==> config.mk <==
export PLATFORM = asap7
export DESIGN_NAME = shift_unit
export DESIGN_NICKNAME = d
export VERILOG_FILES = /design/src/rtl/shift_unit.sv
export SDC_FILE = /design/constraint.sdc
export NUM_CORES = 1
export LEC_CHECK = 0
export ABC_CLOCK_PERIOD_IN_PS = 290
export BUFFER_PORTS_ARGS = -buffer_cell BUFx2_ASAP7_75t_R
export CORE_ASPECT_RATIO = 1.25
export CORE_UTILIZATION = 40
export CORNER = TC
export CTS_CLUSTER_DIAMETER = 8
export CTS_CLUSTER_SIZE = 16
export DETAILED_ROUTE_END_ITERATION = 8
export PLACE_DENSITY = 0.68
export SLEW_MARGIN = 10
export SYNTH_ARGS = -nofsm -noshare
export SYNTH_HDL_FRONTEND = slang
export SYNTH_SLANG_ARGS = --single-unit
==> constraint.sdc <==
# times in ps, capacitances in fF
create_clock -name clk -period 290 [get_ports clk]
set_clock_uncertainty 15 [all_clocks]
set_input_delay 72.5 -clock clk [delete_from_list [all_inputs] [get_ports clk]]
set_output_delay 72.5 -clock clk [all_outputs]
set_load 5 [all_outputs]
==> src/rtl/shift_unit.sv <==
// Multi-cycle shift unit: accepts one operand over a valid/ready handshake, shifts
// up to STEP bits per clock in LSL/LSR/ASR/ROL mode, then holds the result until taken.
module shift_unit #(
  parameter int WIDTH = 16,
  parameter int STEP  = 1
) (
  input  logic                       clk,
  input  logic                       rst_n,
  input  logic                       flush,
  input  logic                       in_valid,
  output logic                       in_ready,
  input  logic [WIDTH-1:0]           in_data,
  input  logic [$clog2(WIDTH)-1:0]   in_amt,
  input  logic [1:0]                 in_op,
  output logic                       out_valid,
  input  logic                       out_ready,
  output logic [WIDTH-1:0]           out_data,
  output logic                       out_carry,
  output logic                       out_zero
);

  localparam int AW = $clog2(WIDTH);

  typedef enum logic [1:0] {
    IDLE  = 2'b00,
    SHIFT = 2'b01,
    DONE  = 2'b10
  } state_t;

  typedef enum logic [1:0] {
    OP_LSL = 2'b00,
    OP_LSR = 2'b01,
    OP_ASR = 2'b10,
    OP_ROL = 2'b11
  } op_t;

  state_t          state, state_d;
  op_t             op, op_d;
  logic [WIDTH-1:0] work, work_d;
  logic [AW-1:0]   remaining, remaining_d;
  logic            carry, carry_d;

  logic [31:0]      rem_wide;
  logic [31:0]      n_wide;
  logic [WIDTH-1:0] step_data;
  logic [WIDTH-1:0] spill;
  logic             step_carry;
  logic [AW-1:0]    rem_next;

  // One shift step of n = min(STEP, remaining) bits. n is formed at 32 bits so
  // STEP == WIDTH cannot wrap; remaining < WIDTH keeps the truncated n exact.
  // NOTE: every always_comb output gets a default first so no latch is inferred.
  always_comb begin
    step_data  = work;
    spill      = '0;
    step_carry = carry;
    rem_wide   = 32'(remaining);
    n_wide     = (rem_wide < 32'(STEP)) ? rem_wide : 32'(STEP);
    rem_next   = remaining - AW'(n_wide);
    case (op)
      OP_LSL: begin
        step_data  = work << n_wide;
        spill      = work >> (32'(WIDTH) - n_wide);
        step_carry = spill[0];
      end
      OP_LSR: begin
        step_data  = work >> n_wide;
        spill      = work >> (n_wide - 32'd1);
        step_carry = spill[0];
      end
      OP_ASR: begin
        // The working MSB never changes under ASR, so it is the latched sign.
        step_data  = $signed(work) >>> n_wide;
        spill      = work >> (n_wide - 32'd1);
        step_carry = spill[0];
      end
      OP_ROL: begin
        step_data  = (work << n_wide) | (work >> (32'(WIDTH) - n_wide));
        spill      = work >> (32'(WIDTH) - n_wide);
        step_carry = spill[0];
      end
      default: ;
    endcase
  end

  always_comb begin
    state_d     = state;
    op_d        = op;
    work_d      = work;
    remaining_d = remaining;
    carry_d     = carry;
    if (flush) begin
      // Abort wins over both handshakes; the datapath is simply abandoned.
      state_d = IDLE;
    end else begin
      case (state)
        IDLE: begin
          if (in_valid) begin
            work_d      = in_data;
            op_d        = op_t'(in_op);
            remaining_d = in_amt;
            carry_d     = 1'b0;
            state_d     = (in_amt == '0) ? DONE : SHIFT;
          end
        end
        SHIFT: begin
          work_d      = step_data;
          carry_d     = step_carry;
          remaining_d = rem_next;
          if (rem_next == '0) state_d = DONE;
        end
        DONE: begin
          if (out_ready) state_d = IDLE;
        end
        default: state_d = IDLE;
      endcase
    end
  end

  // NOTE: sequential state uses non-blocking assignments only.
  always_ff @(posedge clk or negedge rst_n) begin
    if (!rst_n) begin
      state     <= IDLE;
      op        <= OP_LSL;
      work      <= '0;
      remaining <= '0;
      carry     <= 1'b0;
    end else begin
      state     <= state_d;
      op        <= op_d;
      work      <= work_d;
      remaining <= remaining_d;
      carry     <= carry_d;
    end
  end

  assign in_ready  = (state == IDLE);
  assign out_valid = (state == DONE);
  assign out_data  = work;
  assign out_carry = carry;
  assign out_zero  = (work == '0);

endmodule

==> asap7_excerpts/config.mk <==
# Excerpt of asap7/config.mk
# A value set with ?= is a default, which the design's own settings replace.
export DONT_USE_CELLS          = *x1p*_ASAP7* *xp*_ASAP7*
export DONT_USE_CELLS          += SDF* ICG*
export IO_PLACER_H             ?= M4
export IO_PLACER_V             ?= M5
export MIN_ROUTING_LAYER       ?= M2
export MIN_CLK_ROUTING_LAYER   ?= M4
export MAX_ROUTING_LAYER       ?= M7
==> asap7_excerpts/tech.lef <==
# Excerpt of asap7/lef/asap7_tech_1x_201209.lef
LAYER M2
  TYPE ROUTING ;
  DIRECTION HORIZONTAL ;
  WIDTH 0.018 ;
  PITCH 0.045 0.036 ;
END M2
LAYER M3
  TYPE ROUTING ;
  DIRECTION VERTICAL ;
  PITCH 0.036 ;
  WIDTH 0.018 ;
END M3
LAYER M4
  TYPE ROUTING ;
  DIRECTION HORIZONTAL ;
  PITCH 0.048 ;
  WIDTH 0.024 ;
END M4
LAYER M5
  TYPE ROUTING ;
  DIRECTION VERTICAL ;
  PITCH 0.048 ;
  WIDTH 0.024 ;
END M5
LAYER M6
  TYPE ROUTING ;
  DIRECTION HORIZONTAL ;
  PITCH 0.064 ;
  WIDTH 0.032 ;
END M6
LAYER M7
  TYPE ROUTING ;
  DIRECTION VERTICAL ;
  PITCH 0.064 ;
  WIDTH 0.032 ;
  TYPE ROUTING ;
  DIRECTION VERTICAL ;
END M7
# Excerpt of asap7/lef/asap7sc7p5t_28_R_1x_220121a.lef
SITE asap7sc7p5t
  CLASS CORE ;
  SIZE 0.054 BY 0.270 ;
END asap7sc7p5t
==> asap7_excerpts/setRC.tcl <==
# Excerpt of asap7/setRC.tcl
# kohm/um and fF/um, for estimates until the routed wires are extracted.
set_layer_rc -layer M2 -resistance 4.62311E-02 -capacitance 1.84542E-01
set_layer_rc -layer M3 -resistance 3.63251E-02 -capacitance 1.53955E-01
set_layer_rc -layer M4 -resistance 2.03083E-02 -capacitance 1.89434E-01
set_layer_rc -layer M5 -resistance 1.93005E-02 -capacitance 1.71593E-01
set_layer_rc -layer M6 -resistance 1.18619E-02 -capacitance 1.76146E-01
set_layer_rc -layer M7 -resistance 1.25311E-02 -capacitance 1.47030E-01
set_wire_rc -signal -resistance 3.23151E-02 -capacitance 1.73323E-01
set_wire_rc -clock -resistance 5.13971E-02 -capacitance 1.44549E-01
==> asap7_excerpts/cells.lib <==
/* Excerpt of the cell library that the flow read, with its values unchanged. It holds, for a
   selection of cell families, the type with the most total area after synthesis of the first run.
   Some cells of the worst setup path after layout of the first run are included. Some of that
   path's arcs have their delay table, with only the index points near the path's slews and loads.
   Units and nominal conditions, the same in each file, are given once. Other cells, attributes and
   tables are omitted. */
/* asap7/lib/NLDM/asap7sc7p5t_INVBUF_RVT_TT_nldm_220122.lib.gz */
library (asap7sc7p5t_INVBUF_RVT_TT_nldm_211120) {
  delay_model : table_lookup;
  capacitive_load_unit (1,ff);
  leakage_power_unit : "1pW";
  time_unit : "1ps";
  voltage_unit : "1V";
  nom_temperature : 25;
  nom_voltage : 0.7;
  operating_conditions (PVT_0P7V_25C) {
    process : 1;
    temperature : 25;
    voltage : 0.7;
  }
  lu_table_template (delay_template_7x7_x1) {
    variable_1 : input_net_transition;
    variable_2 : total_output_net_capacitance;
  }
  cell (BUFx3_ASAP7_75t_R) {
    area : 0.08748;
    pin (Y) {
      direction : output;
      function : "A";
      max_capacitance : 92.16;
      timing () {
        related_pin : "A";
        timing_sense : positive_unate;
        timing_type : combinational;
        cell_rise (delay_template_7x7_x1) {
          index_1 ("5, 10, 20, 40");
          index_2 ("2.88, 5.76");
          values ( \
            "17.743, 21.9643", \
            "19.5031, 23.7218", \
            "22.7706, 26.961", \
            "28.069, 32.3295" \
          );
        }
      }
    }
    pin (A) {
      direction : input;
      capacitance : 0.62959;
      rise_capacitance : 0.62959;
      fall_capacitance : 0.629566;
    }
  }
}
/* asap7/lib/NLDM/asap7sc7p5t_OA_RVT_TT_nldm_211120.lib.gz */
library (asap7sc7p5t_OA_RVT_TT_nldm_211120) {
  cell (OA211x2_ASAP7_75t_R) {
    area : 0.11664;
    leakage_power () {
      value : 158.446;
    }
    pin (Y) {
      direction : output;
      function : "(A1 * B * C) + (A2 * B * C)";
      max_capacitance : 92.16;
    }
    pin (A1) {
      direction : input;
      capacitance : 0.488092;
      rise_capacitance : 0.483123;
      fall_capacitance : 0.488092;
    }
    pin (A2) {
      direction : input;
      capacitance : 0.516908;
      rise_capacitance : 0.516651;
      fall_capacitance : 0.516908;
    }
    pin (B) {
      direction : input;
      capacitance : 0.393812;
      rise_capacitance : 0.393812;
      fall_capacitance : 0.387549;
    }
    pin (C) {
      direction : input;
      capacitance : 0.404454;
      rise_capacitance : 0.404454;
      fall_capacitance : 0.395856;
    }
  }
}
/* asap7/lib/NLDM/asap7sc7p5t_SEQ_RVT_TT_nldm_220123.lib */
library (asap7sc7p5t_SEQ_RVT_TT_nldm_220123) {
  lu_table_template (delay_template_7x7) {
    variable_1 : input_net_transition;
    variable_2 : total_output_net_capacitance;
  }
  cell (DFFASRHQNx1_ASAP7_75t_R) {
    area : 0.37908;
    leakage_power () {
      value : 288.555;
    }
    pin (QN) {
      direction : output;
      function : "IQN";
      max_capacitance : 46.08;
      timing () {
        related_pin : "CLK";
        timing_sense : non_unate;
        timing_type : rising_edge;
        cell_rise (delay_template_7x7) {
          index_1 ("40, 80");
          index_2 ("0.72, 1.44");
          values ( \
            "61.9452, 67.1315", \
            "69.8395, 75.034" \
          );
        }
      }
    }
    pin (CLK) {
      direction : input;
      capacitance : 0.462899;
      rise_capacitance : 0.462899;
      fall_capacitance : 0.461096;
    }
    pin (D) {
      direction : input;
      capacitance : 0.561679;
      rise_capacitance : 0.561679;
      fall_capacitance : 0.558755;
    }
    pin (RESETN) {
      direction : input;
      capacitance : 0.73979;
      rise_capacitance : 0.73979;
      fall_capacitance : 0.737324;
    }
    pin (SETN) {
      direction : input;
      capacitance : 1.07945;
      rise_capacitance : 1.07724;
      fall_capacitance : 1.07945;
    }
    ff (IQN,IQNN) {
      clear : "!SETN";
      clocked_on : "CLK";
      next_state : "!D";
      preset : "!RESETN";
    }
  }
}
/* asap7/lib/NLDM/asap7sc7p5t_SIMPLE_RVT_TT_nldm_211120.lib.gz */
library (asap7sc7p5t_SIMPLE_RVT_TT_nldm_211120) {
  lu_table_template (delay_template_7x7_x1) {
    variable_1 : input_net_transition;
    variable_2 : total_output_net_capacitance;
  }
  cell (AND3x1_ASAP7_75t_R) {
    area : 0.08748;
    pin (Y) {
      direction : output;
      function : "(A * B * C)";
      max_capacitance : 46.08;
      timing () {
        related_pin : "A";
        timing_sense : positive_unate;
        timing_type : combinational;
        cell_rise (delay_template_7x7_x1) {
          index_1 ("10, 20");
          index_2 ("0.72, 1.44, 2.88");
          values ( \
            "23.199, 27.0287, 33.423", \
            "26.0651, 29.7847, 36.242" \
          );
        }
      }
    }
    pin (A) {
      direction : input;
      capacitance : 0.589755;
      rise_capacitance : 0.589102;
      fall_capacitance : 0.589755;
    }
    pin (B) {
      direction : input;
      capacitance : 0.553015;
      rise_capacitance : 0.553015;
      fall_capacitance : 0.541101;
    }
    pin (C) {
      direction : input;
      capacitance : 0.55229;
      rise_capacitance : 0.55229;
      fall_capacitance : 0.539277;
    }
  }
  cell (AND4x1_ASAP7_75t_R) {
    area : 0.10206;
    leakage_power () {
      value : 92.1278;
    }
    pin (Y) {
      direction : output;
      function : "(A * B * C * D)";
      max_capacitance : 46.08;
      timing () {
        related_pin : "A";
        timing_sense : positive_unate;
        timing_type : combinational;
        cell_rise (delay_template_7x7_x1) {
          index_1 ("20, 40");
          index_2 ("0.72, 1.44, 2.88");
          values ( \
            "30.1695, 34.3027, 41.2806", \
            "35.3455, 39.5415, 46.5247" \
          );
        }
      }
    }
    pin (A) {
      direction : input;
      capacitance : 0.59462;
      rise_capacitance : 0.593463;
      fall_capacitance : 0.59462;
    }
    pin (B) {
      direction : input;
      capacitance : 0.552521;
      rise_capacitance : 0.552521;
      fall_capacitance : 0.541169;
    }
    pin (C) {
      direction : input;
      capacitance : 0.549304;
      rise_capacitance : 0.549304;
      fall_capacitance : 0.53609;
    }
    pin (D) {
      direction : input;
      capacitance : 0.567779;
      rise_capacitance : 0.567779;
      fall_capacitance : 0.554802;
    }
  }
  cell (AND5x1_ASAP7_75t_R) {
    area : 0.11664;
    pin (Y) {
      direction : output;
      function : "(A * B * C * D * E)";
      max_capacitance : 368.64;
      timing () {
        related_pin : "A";
        timing_sense : positive_unate;
        timing_type : combinational;
        cell_rise (delay_template_7x7_x1) {
          index_1 ("10, 20");
          index_2 ("5.76, 11.52");
          values ( \
            "56.1739, 79.6921", \
            "58.4816, 82.0331" \
          );
        }
      }
    }
    pin (A) {
      direction : input;
      capacitance : 0.515454;
      rise_capacitance : 0.513543;
      fall_capacitance : 0.515454;
    }
    pin (B) {
      direction : input;
      capacitance : 0.467662;
      rise_capacitance : 0.467662;
      fall_capacitance : 0.45698;
    }
    pin (C) {
      direction : input;
      capacitance : 0.466734;
      rise_capacitance : 0.466734;
      fall_capacitance : 0.454886;
    }
    pin (D) {
      direction : input;
      capacitance : 0.468173;
      rise_capacitance : 0.468173;
      fall_capacitance : 0.455267;
    }
    pin (E) {
      direction : input;
      capacitance : 0.505024;
      rise_capacitance : 0.505024;
      fall_capacitance : 0.491115;
    }
  }
}
# Cells and area after synthesis of the first run, for the excerpt's cell types
# synth_cell_usage
lib_cell,n,total_area_um2
DFFASRHQNx1,25,9.477
OA211x2,15,1.750
AND4x1,15,1.531
AND3x1,6,0.525
BUFx3,3,0.262
AND5x1,2,0.233
other types (27),138,13.078
total,204,26.856

# Worst setup path after layout of the first run, arc by arc
# Loads are pin plus wire capacitance. Wire resistance can move a delay away from a plain table lookup.
# layout_path_start
kind,reg2out
launch_clock_arrival_ps,51.6
# layout_path_arcs
lib_cell,pins,edges,input_wire_delay_ps,input_slew_ps,fanout,load_fF,cell_delay_ps
DFFASRHQNx1,CLK to QN,rise to rise,0.0,44.8,2,1.38,67.6
AND4x1,A to Y,rise to rise,0.1,25.5,1,0.84,32.3
AND5x1,A to Y,rise to rise,0.1,15.6,1,1.08,38.3
AND3x1,A to Y,rise to rise,0.2,19.4,1,0.80,26.3
BUFx3,A to Y,rise to rise,0.1,13.3,1,5.25,23.7
# layout_path_end
t_arrival_ps,241.0
t_required_ps,202.5
slack_ps,-38.5

==> metrics.cfg, run 1 <==
[run_status]
outcome=finished, violations left
violations=setup timing

[placement]
io_buffers=46
place_ws_ps=17.96
placed_cells=348
placed_cell_area_um2=33.71
dp_hpwl_um=458.9
finalWeightedCongestion=0.5587

[detailed_routing]
first_pass_iters=4
drt-initial-drc-count=54
drcViolationCount=0
via_per_inst=6.384
via_count=2279
final_antenna_net_count=0
routed_wl_um=609
routedWlPerCell_um=1.706

[finish]
n_fill_cell=377
area_growth_pct=29.26
finish.instance_area_um2=34.72
drive_above_1_share=0.4227
finalNonFillerCells=357
nNetsFinal=319
num_antenna_cells=0

[power_and_ir_drop]
p_leak_uw=0.02480
p_total_uw=645.4
ir_worst_vdd_mv=3.377
powerDensity_nw_per_um2=18590

[clocking]
clockBufferDepth=2
cts.clk_slew.worst_paths_ps=45
clk_latency_ps=52
cts_sinks=25
cts_tree=built
cts_max_level=1
cts_root_buf=BUFx2
cts_buffers=3

[timing]
fin_crit_ps=328.5
max_freq_mhz=3044
setup_violations=1
final.setup.tns_ps=-38.49
hold_violations=0
final_max_slew_viol_count=0
fin_ws_ps=-38.49
finalCritPeriodShare=1.133
relSlewSlack=0.6442
tightest_slew_ps=113.9
rsz0062_at_grt=true

[floorplan]
core_area_um2=64.95
rows=33
die_x_um=9.328
fp.dieH_um=11.16
fp.dieArea_um2=104.1
io_pins=47
start_util=0.4135

[synth]
yosys.area.top_type_share=0.3529
synth.ff_latch_count=25
seq_area_frac_synth=0.3529
yosys_warnings=1
synthArstFlopShare=1.000
synth_area_um2=26.86
avgSynthCellArea_um2=0.1316
synthDistinctLibCells=33
synthTopCellsByArea=DFFASRHQNx1 35%, OA211x2 6.5%, AND4x1 5.7%
synthCells=204
yosys.area.top_type=DFFASRHQNx1
synthFlopType=DFFASRHQNx1

[grt]
grt_pass1_wl_um=994
grt_max_degree=30
overflow=0
grt_pass1_vias=2180
grt_usage=0.07356

[setup_path]
crit_start=out_data[14]
crit_chain=AND4x1 > AND5x1 > AND3x1 > BUFx3
cp_top_family=simple AND/OR/NAND/NOR gates
path_class=reg2out
critPathMaxFanout=2
rr_startpoint=op[0]
r2r_cells=5
critPathMaxStageDelay_ps=68
path_buf_inv=1
cp-start-kind=flip-flop
rrSetupSlack_ps=24
arrival_ps=241
worstSetupEndpointType=output pin
crit_required_ps=203
cp_slowest_cell=DFFASRHQNx1
r2r-end=out_data[8]

[flow_run]
maxCapViolCount=0

[worst_hold_path]
hp-class=in2async

## placed cells by master (no fill, tap or decap)
cell and count:
OR3x1 14, AO21x1 10, AO32x1 3, XNOR2x2 1, BUFx6f 5, AND4x1 15
DFFASRHQNx1 25, AND2x4 3, AND5x1 2, OA211x2 15, AND4x2 1, OR4x1 3
BUFx2 45, OA21x2 15, OAI21x1 2, AOI211x1 2, OAI22x1 1, AO221x1 3
AND3x1 6, INVx1 24, AOI21x1 13, INVx3 2, AOI22x1 1, TIEHIx1 25
NOR2x1 2, XOR2x2 1, AND2x2 4, NAND2x1 17, BUFx3 28, INVx2 1
AO211x2 2
## cell usage after synthesis, drive strengths merged, types with 6 or more instances
library cell  count
INV              27
DFFASRHQN        25
NAND2            17
AND4             16
BUF              15
OA211            15
OA21             15
OR3              14
AOI21            13
AO21             10
AND2              7
AND3              6
## worst max path at each step
stage / cells after the start / slack, ps / end
after floorplan: 3 / 14 / out_zero
after detailed placement: 4 / 18 / out_zero
after global placement: 4 / 18 / out_zero
final: 4 / -38 / out_zero
after global routing: 4 / -43 / out_zero
after CTS: 4 / -37 / out_zero
## routing by layer
layer	GRT usage	routed length, µm
M7	0	0
M6	0	0
M5	0.01841	16
M4	0.01916	51
M3	0.1605	313
M2	0.1575	227
## metrics by stage
stage | hold WS [ps] | utilization
after detailed placement | 44.75 | 0.5190
after global placement | 44.12 | 0.5190
final | 13.63 | 0.5345
after global routing | 14.33 | 0.5345
after CTS | 17.27 | 0.5282
after floorplan | 36.34 | -
## cell families after synthesis
group | synth area share
buf+inv | 0.1075
xor+xnor | 0.01194
flops | 0.3529
simple gates | 0.2356
other cells | 0.001629
compound gates | 0.2904
## worst reg2reg max path, stage delays in order, from the launching register on
cell	delay [ps]
DFFASRHQNx1	70
XNOR2x2	59
BUFx6f	37
NAND2x1	20
OA21x2	22
OA211x2	26
## cell type report
type                            instances  area [µm²]  share of cell area
Multi-Input combinational cell        136       14.51              0.4179
Sequential cell                        25       9.477              0.2730
Timing Repair Buffer                   74       6.167              0.1777
Tap cell                               66       1.925             0.05544
Inverter                               27       1.254             0.03612
Tie cell                               25       1.094             0.03150
Clock buffer                            4      0.2916            0.008400
## power by group
part | switching [µW] | internal [µW] | leakage [µW]
registers | 28.7 | 148 | 0.00445
logic | 223 | 200 | 0.0201
clock network | 31.4 | 14.1 | 0.000273
total | 283 | 362 | 0.0248
## registers in the layout, indices dropped and copies added (netlist names)
| register | count |
|---|---|
| state | 2 |
| out_carry | 1 |
| remaining | 4 |
| op | 2 |
| out_data | 16 |
## repair_timing
action,CTS,global route
setup buffers,3,2
hold endpoints to repair,0,0
gates resized for setup,3,9
setup endpoints to repair,2,5
pin swaps,3,2
hold buffers,0,0
No activity file was read; power rests on OpenSTA's default activity.
==> run 2: changes to the inputs <==
Settings changed: CORE_MARGIN set to 1.5.
==> metrics.cfg, run 2 (synthesis results as in run 1) <==
[clocking]
cts.clk_slew.worst_paths_ps=51  ; was 45 ps
cts_buffers=3  ; unchanged
cts_max_level=1  ; unchanged
clockBufferDepth=2  ; unchanged
cts_root_buf=BUFx2  ; unchanged
clk_latency_ps=54  ; was 52 ps
cts_sinks=25  ; unchanged
hold_buffers=0  ; unchanged
cts_tree=built  ; unchanged

[detailed_routing]
wl_m2_um=230  ; was 227 µm
via_count=2319  ; was 2,279
routed_wl_um=667  ; was 609 µm
drt-initial-drc-count=105  ; was 54
drcViolationCount=0  ; unchanged
routedWlPerCell_um=1.858  ; was 1.706 µm
via_per_inst=6.460  ; was 6.384
first_pass_iters=4  ; unchanged
wl_m3_um=349  ; was 313 µm
wl_m4_um=58  ; was 51 µm
final_antenna_net_count=0  ; unchanged

[timing]
relSlewSlack=0.6315  ; was 0.6442
holdWs_ps=13.23  ; was 13.63 ps
fin_ws_ps=-42.00  ; was -38.49 ps
rsz0062_at_grt=true  ; unchanged
finalCritPeriodShare=1.145  ; was 1.133
max_freq_mhz=3012  ; was 3044 MHz
tightest_slew_ps=117.9  ; was 113.9 ps
final_max_slew_viol_count=0  ; unchanged
fin_crit_ps=332.0  ; was 328.5 ps
hold_violations=0  ; unchanged
setup_violations=1  ; unchanged

[grt]
grt_pass1_vias=2220  ; was 2,180
grt_max_degree=29  ; was 30
grt_usage=0.06358  ; was 0.07356
grt_pass1_wl_mm=1.051  ; was 994 µm
overflow=0  ; unchanged

[floorplan]
rows=33  ; unchanged
start_util=0.4135  ; unchanged
fp.dieH_um=12.16  ; was 11.16 µm
core_area_um2=64.95  ; unchanged
fp.dieArea_um2=125.6  ; was 104.1 µm²
die_x_um=10.33  ; was 9.328 µm
io_pins=47  ; unchanged

[power_and_ir_drop]
p_leak_uw=0.02475  ; was 0.02480 µW
ir_worst_vdd_mv=3.713  ; was 3.377 mV
pwr-share-clk=0.074  ; was 0.071
sw_frac_of_total=0.4425  ; was 0.4387
power.switching_uw=290.8  ; was 283.1 µW
p_comb_frac=0.656  ; was 0.655
p_int_uw=366.4  ; was 362.2 µW
sequentialPowerShare=0.270  ; was 0.274
powerDensity_nw_per_um2=18890  ; was 18,590 nW/µm²

[setup_path]
cp-start-kind=flip-flop  ; unchanged
path_class=reg2out  ; unchanged
critPathMaxFanout=2  ; unchanged
crit_required_ps=203  ; about the same
worstSetupEndpointType=output pin  ; unchanged
arrival_ps=245  ; was 241 ps

[finish]
post-route-util=0.5356  ; was 0.5345
nNetsFinal=321  ; was 319
largest_reg_flops=16  ; unchanged
layout_common_cells=39 x BUFx2, 37 x BUFx3, 25 x DFFASRHQNx1, 25 x TIEHIx1, 24 x INVx1  ; was 45 x BUFx2, 28 x BUFx3, 25 x DFFASRHQNx1, 25 x TIEHIx1, 24 x INVx1
layout_commonest_cell=BUFx2  ; unchanged
num_antenna_cells=0  ; unchanged
drive_above_1_share=0.4266  ; was 0.4227
area_growth_pct=29.53  ; was 29.26%

[placement]
finalWeightedCongestion=0.5286  ; was 0.5587
dp_hpwl_um=495.4  ; was 458.9 µm
io_buffers=46  ; unchanged

[run_status]
outcome=finished, violations left  ; unchanged
violations=setup timing  ; unchanged

[worst_hold_path]
hp-class=in2reg  ; was in2async

[flow_run]
maxCapViolCount=0  ; unchanged

-- run 2: cell types whose count changed in the layout (fill, tap and decap cells not counted), sizes merged --
cell | before | now
BUF | 78 | 79
INV | 27 | 28
-- run 2: worst max-delay path: stages, from the launching register on --
cell and delay, ps:
DFFASRHQNx1 70, AND4x1 34, AND5x1 38, AND3x1 26, BUFx3 24
-- run 2: layer usage --
metal / GRT usage / vias up / part of all wire
M1: - / 885 / -
M2: 0.1276 / 1245 / 0.34
M7: 0 / - / 0
M5: 0.01966 / 0 / 0.040
M3: 0.1421 / 156 / 0.52
M4: 0.01639 / 33 / 0.087
M6: 0 / 0 / 0
-- run 2: timing repair --
action,4_1_cts,5_1_grt
pin swaps,3,2
endpoints found under the setup margin,4,11
gates resized for setup,4,9
setup buffers,4,4
-- run 2: final timing paths --
kind                       cells past startpoint      endpoint  slack, ps        start
max reg2reg                                    5  out_data[15]         13     state[1]
max in group asynchronous                      1  remaining[2]        217        rst_n
min                                            2         op[1]         13     in_op[1]
min in group asynchronous                      1   out_data[6]         13        rst_n
min reg2reg                                    1     out_carry         44    out_carry
max                                            4      out_zero        -42  out_data[9]
-- run 2: metrics by stage --
step	TNS (ps)	instance area [µm²]	setup slack (ps)	power (µW)	cells
3_5_place_dp	0	33.65	17.62	591.9	348
6_report	-42.00	34.79	-42.00	657.3	359
4_1_cts	-41.15	34.39	-41.15	644.1	356
3_3_place_gp	0	33.65	18.42	588.9	348
2_1_floorplan	0	27.91	14.13	497.5	228
5_1_grt	-48.88	34.79	-48.88	682.8	359
-- run 2: area by class of cell --
cell class	count	area [µm²]
timing repair buffer	76	6.299
tie	25	1.094
fill	396	30.17
tap	66	1.925
clock inverter	1	0.08748
multi-input combinational	136	14.45
clock buffer	3	0.2187
inverter	27	1.239
sequential	25	9.477
-- run 2: power by group through the flow --
stage          clock, µW  combinational, µW  sequential [µW]
2_1_floorplan          0                297              200
3_3_place_gp           0                408              181
3_5_place_dp           0                410              182
4_1_cts             48.8                418              178
5_1_grt             52.0                450              181
6_report            48.3                431              178
==> run 3: changes to the inputs <==
Settings changed: SETUP_SLACK_MARGIN set to 50.0.
==> metrics.cfg, run 3 (synthesis results as in run 1) <==
[floorplan]
io_pins=47  ; unchanged
start_util=0.4135  ; unchanged
die_x_um=10.33  ; unchanged
core_area_um2=64.95  ; unchanged
fp.dieArea_um2=125.6  ; unchanged
fp.dieH_um=12.16  ; unchanged
rows=33  ; unchanged

[finish]
finish.instance_area_um2=42.08  ; was 34.79 µm²
drive_above_1_share=0.5605  ; was 0.4266
largest_reg_flops=16  ; unchanged
post-route-util=0.6478  ; was 0.5356
area_growth_pct=56.68  ; was 29.53%
nNetsFinal=367  ; was 321
layout_common_cells=63 x BUFx3, 30 x BUFx6f, 29 x BUFx2  ; was 39 x BUFx2, 37 x BUFx3, 25 x DFFASRHQNx1, 25 x TIEHIx1, 24 x INVx1
layout_commonest_cell=BUFx3  ; was BUFx2
num_antenna_cells=0  ; unchanged

[clocking]
cts_sinks=25  ; unchanged
cts_max_level=1  ; unchanged
cts_root_buf=BUFx2  ; unchanged
cts_buffers=3  ; unchanged
clk_latency_ps=51  ; was 54 ps
cts.clk_slew.worst_paths_ps=44  ; was 51 ps
hold_buffers=0  ; unchanged
clockBufferDepth=2  ; unchanged
cts_tree=built  ; unchanged

[grt]
grt.busiest_layer=M3  ; unchanged
grtUsagem2=0.1435  ; was 0.1276
grt_max_degree=29  ; unchanged
overflow=0  ; unchanged
grt_pass1_wl_mm=1.170  ; was 1.051 mm
use_m3=0.1597  ; was 0.1421
grt_pass1_vias=2434  ; was 2,220
grt_usage=0.07030  ; was 0.06358
grt_util_m4=0.01702  ; was 0.01639

[detailed_routing]
routedWlPerCell_um=1.830  ; was 1.858 µm
drcViolationCount=0  ; unchanged
routed_wl_um=741  ; was 667 µm
drt-initial-drc-count=49  ; was 105
via_per_inst=6.277  ; was 6.460
final_antenna_net_count=0  ; unchanged
first_pass_iters=4  ; unchanged
via_count=2542  ; was 2,319

[placement]
placed_cell_area_um2=34.00  ; was 33.65 µm²
dp_hpwl_um=471.6  ; was 495.4 µm
finalWeightedCongestion=0.5398  ; was 0.5286
io_buffers=46  ; unchanged

[timing]
fin_ws_ps=-36.83  ; was -42.00 ps
final_max_slew_viol_count=0  ; unchanged
finalCritPeriodShare=1.127  ; was 1.145
max_freq_mhz=3060  ; was 3012 MHz
rsz0062_at_grt=true  ; unchanged
hold_violations=0  ; unchanged
fin_crit_ps=326.8  ; was 332.0 ps
tightest_slew_ps=113.2  ; was 117.9 ps
setup_violations=1  ; unchanged
relSlewSlack=0.6462  ; was 0.6315

[power_and_ir_drop]
p_int_uw=494.8  ; was 366.4 µW
power.switching_uw=328.0  ; was 290.8 µW
pwr-share-clk=0.070  ; was 0.074
sw_frac_of_total=0.3986  ; was 0.4425
p_leak_uw=0.03721  ; was 0.02475 µW
p_total_uw=822.8  ; was 657.3 µW
sequentialPowerShare=0.208  ; was 0.270
p_comb_frac=0.723  ; was 0.656
ir_worst_vdd_mv=4.234  ; was 3.713 mV
powerDensity_nw_per_um2=19550  ; was 18,890 nW/µm²

[run_status]
outcome=finished, violations left  ; unchanged
violations=setup timing  ; unchanged

[setup_path]
crit_required_ps=203  ; about the same
rrSetupSlack_ps=21  ; was 13 ps
arrival_ps=239  ; was 245 ps
path_class=reg2out  ; unchanged
r2r-end=out_data[15]  ; unchanged
critPathMaxFanout=2  ; unchanged
rr_startpoint=state[0]  ; was state[1]
cp-start-kind=flip-flop  ; unchanged
r2r_cells=6  ; was 5
worstSetupEndpointType=output pin  ; unchanged

[worst_hold_path]
hp-class=in2async  ; was in2reg

[flow_run]
maxCapViolCount=0  ; unchanged

## run 3: cell count changes in the layout (fill, tap and decap cells not counted), moves of 2 or more
cell	before	now
AND2x2	5	3
AND2x4	2	4
BUFx12f	0	3
BUFx2	39	29
BUFx3	37	63
BUFx6f	3	30
INVx1	24	9
INVx2	2	8
INVx3	1	7
## run 3: per-layer routing
layer / vias to the layer above / routed length, µm / part of all wire
M1: 977 / - / -
M2: 1372 / 247 / 0.33
M3: 167 / 398 / 0.54
M4: 26 / 72 / 0.097
M5: 0 / 22 / 0.030
M6: 0 / 0 / 0
M7: - / 0 / 0
## run 3: final cells by class
| class | instances | area (µm²) |
|---|---|---|
| repair buffers | 122 | 12.57 |
| inverters | 27 | 1.662 |
| clock buffers | 4 | 0.4228 |
| well taps | 66 | 1.925 |
| tie cells | 25 | 1.094 |
| fillers | 356 | 22.88 |
| multi-input cells | 136 | 14.93 |
| flip-flops and latches | 25 | 9.477 |
## run 3: what timing repair did
item / CTS / global route
pin swaps: 35 / 11
setup buffers: 41 / 8
resized for setup: 108 / 6
gates cloned: 4 / 0
setup endpoints to repair: 44 / 43
## run 3: critical path, cell delays in order, from the launching register on
cell,delay [ps]
DFFASRHQNx1,68
AND4x1,33
AND5x1,40
AND3x4,28
BUFx6f,19
## run 3: power by group through the flow
stage | clock network [µW] | logic [µW] | registers [µW]
global route | 60.4 | 616 | 173
finish | 57.4 | 595 | 171
floorplan | 0 | 301 | 200
detailed placement | 0 | 413 | 180
CTS | 57.9 | 571 | 171
global placement | 0 | 413 | 180
## run 3: worst max path at each step
stage / slack (ps) / depth (start not counted) / end / startpoint
after floorplan: 24 / 3 / out_zero / out_data[8]
final: -37 / 4 / out_zero / out_data[7]
after global placement: 15 / 4 / out_zero / out_data[7]
after global routing: -43 / 4 / out_zero / out_data[7]
after CTS: -37 / 4 / out_zero / out_data[7]
after detailed placement: 15 / 4 / out_zero / out_data[7]
## run 3: metrics by stage
| step | cells | hold slack, ps | TNS (ps) | setup slack [ps] |
|---|---|---|---|---|
| after floorplan | 228 | 36.34 | 0 | 23.82 |
| after global placement | 348 | 44.10 | 0 | 15.11 |
| after detailed placement | 348 | 43.91 | 0 | 14.56 |
| after CTS | 397 | 16.75 | -37.03 | -37.03 |
| after global routing | 405 | 15.31 | -42.75 | -42.54 |
| final | 405 | 16.09 | -36.83 | -36.83 |
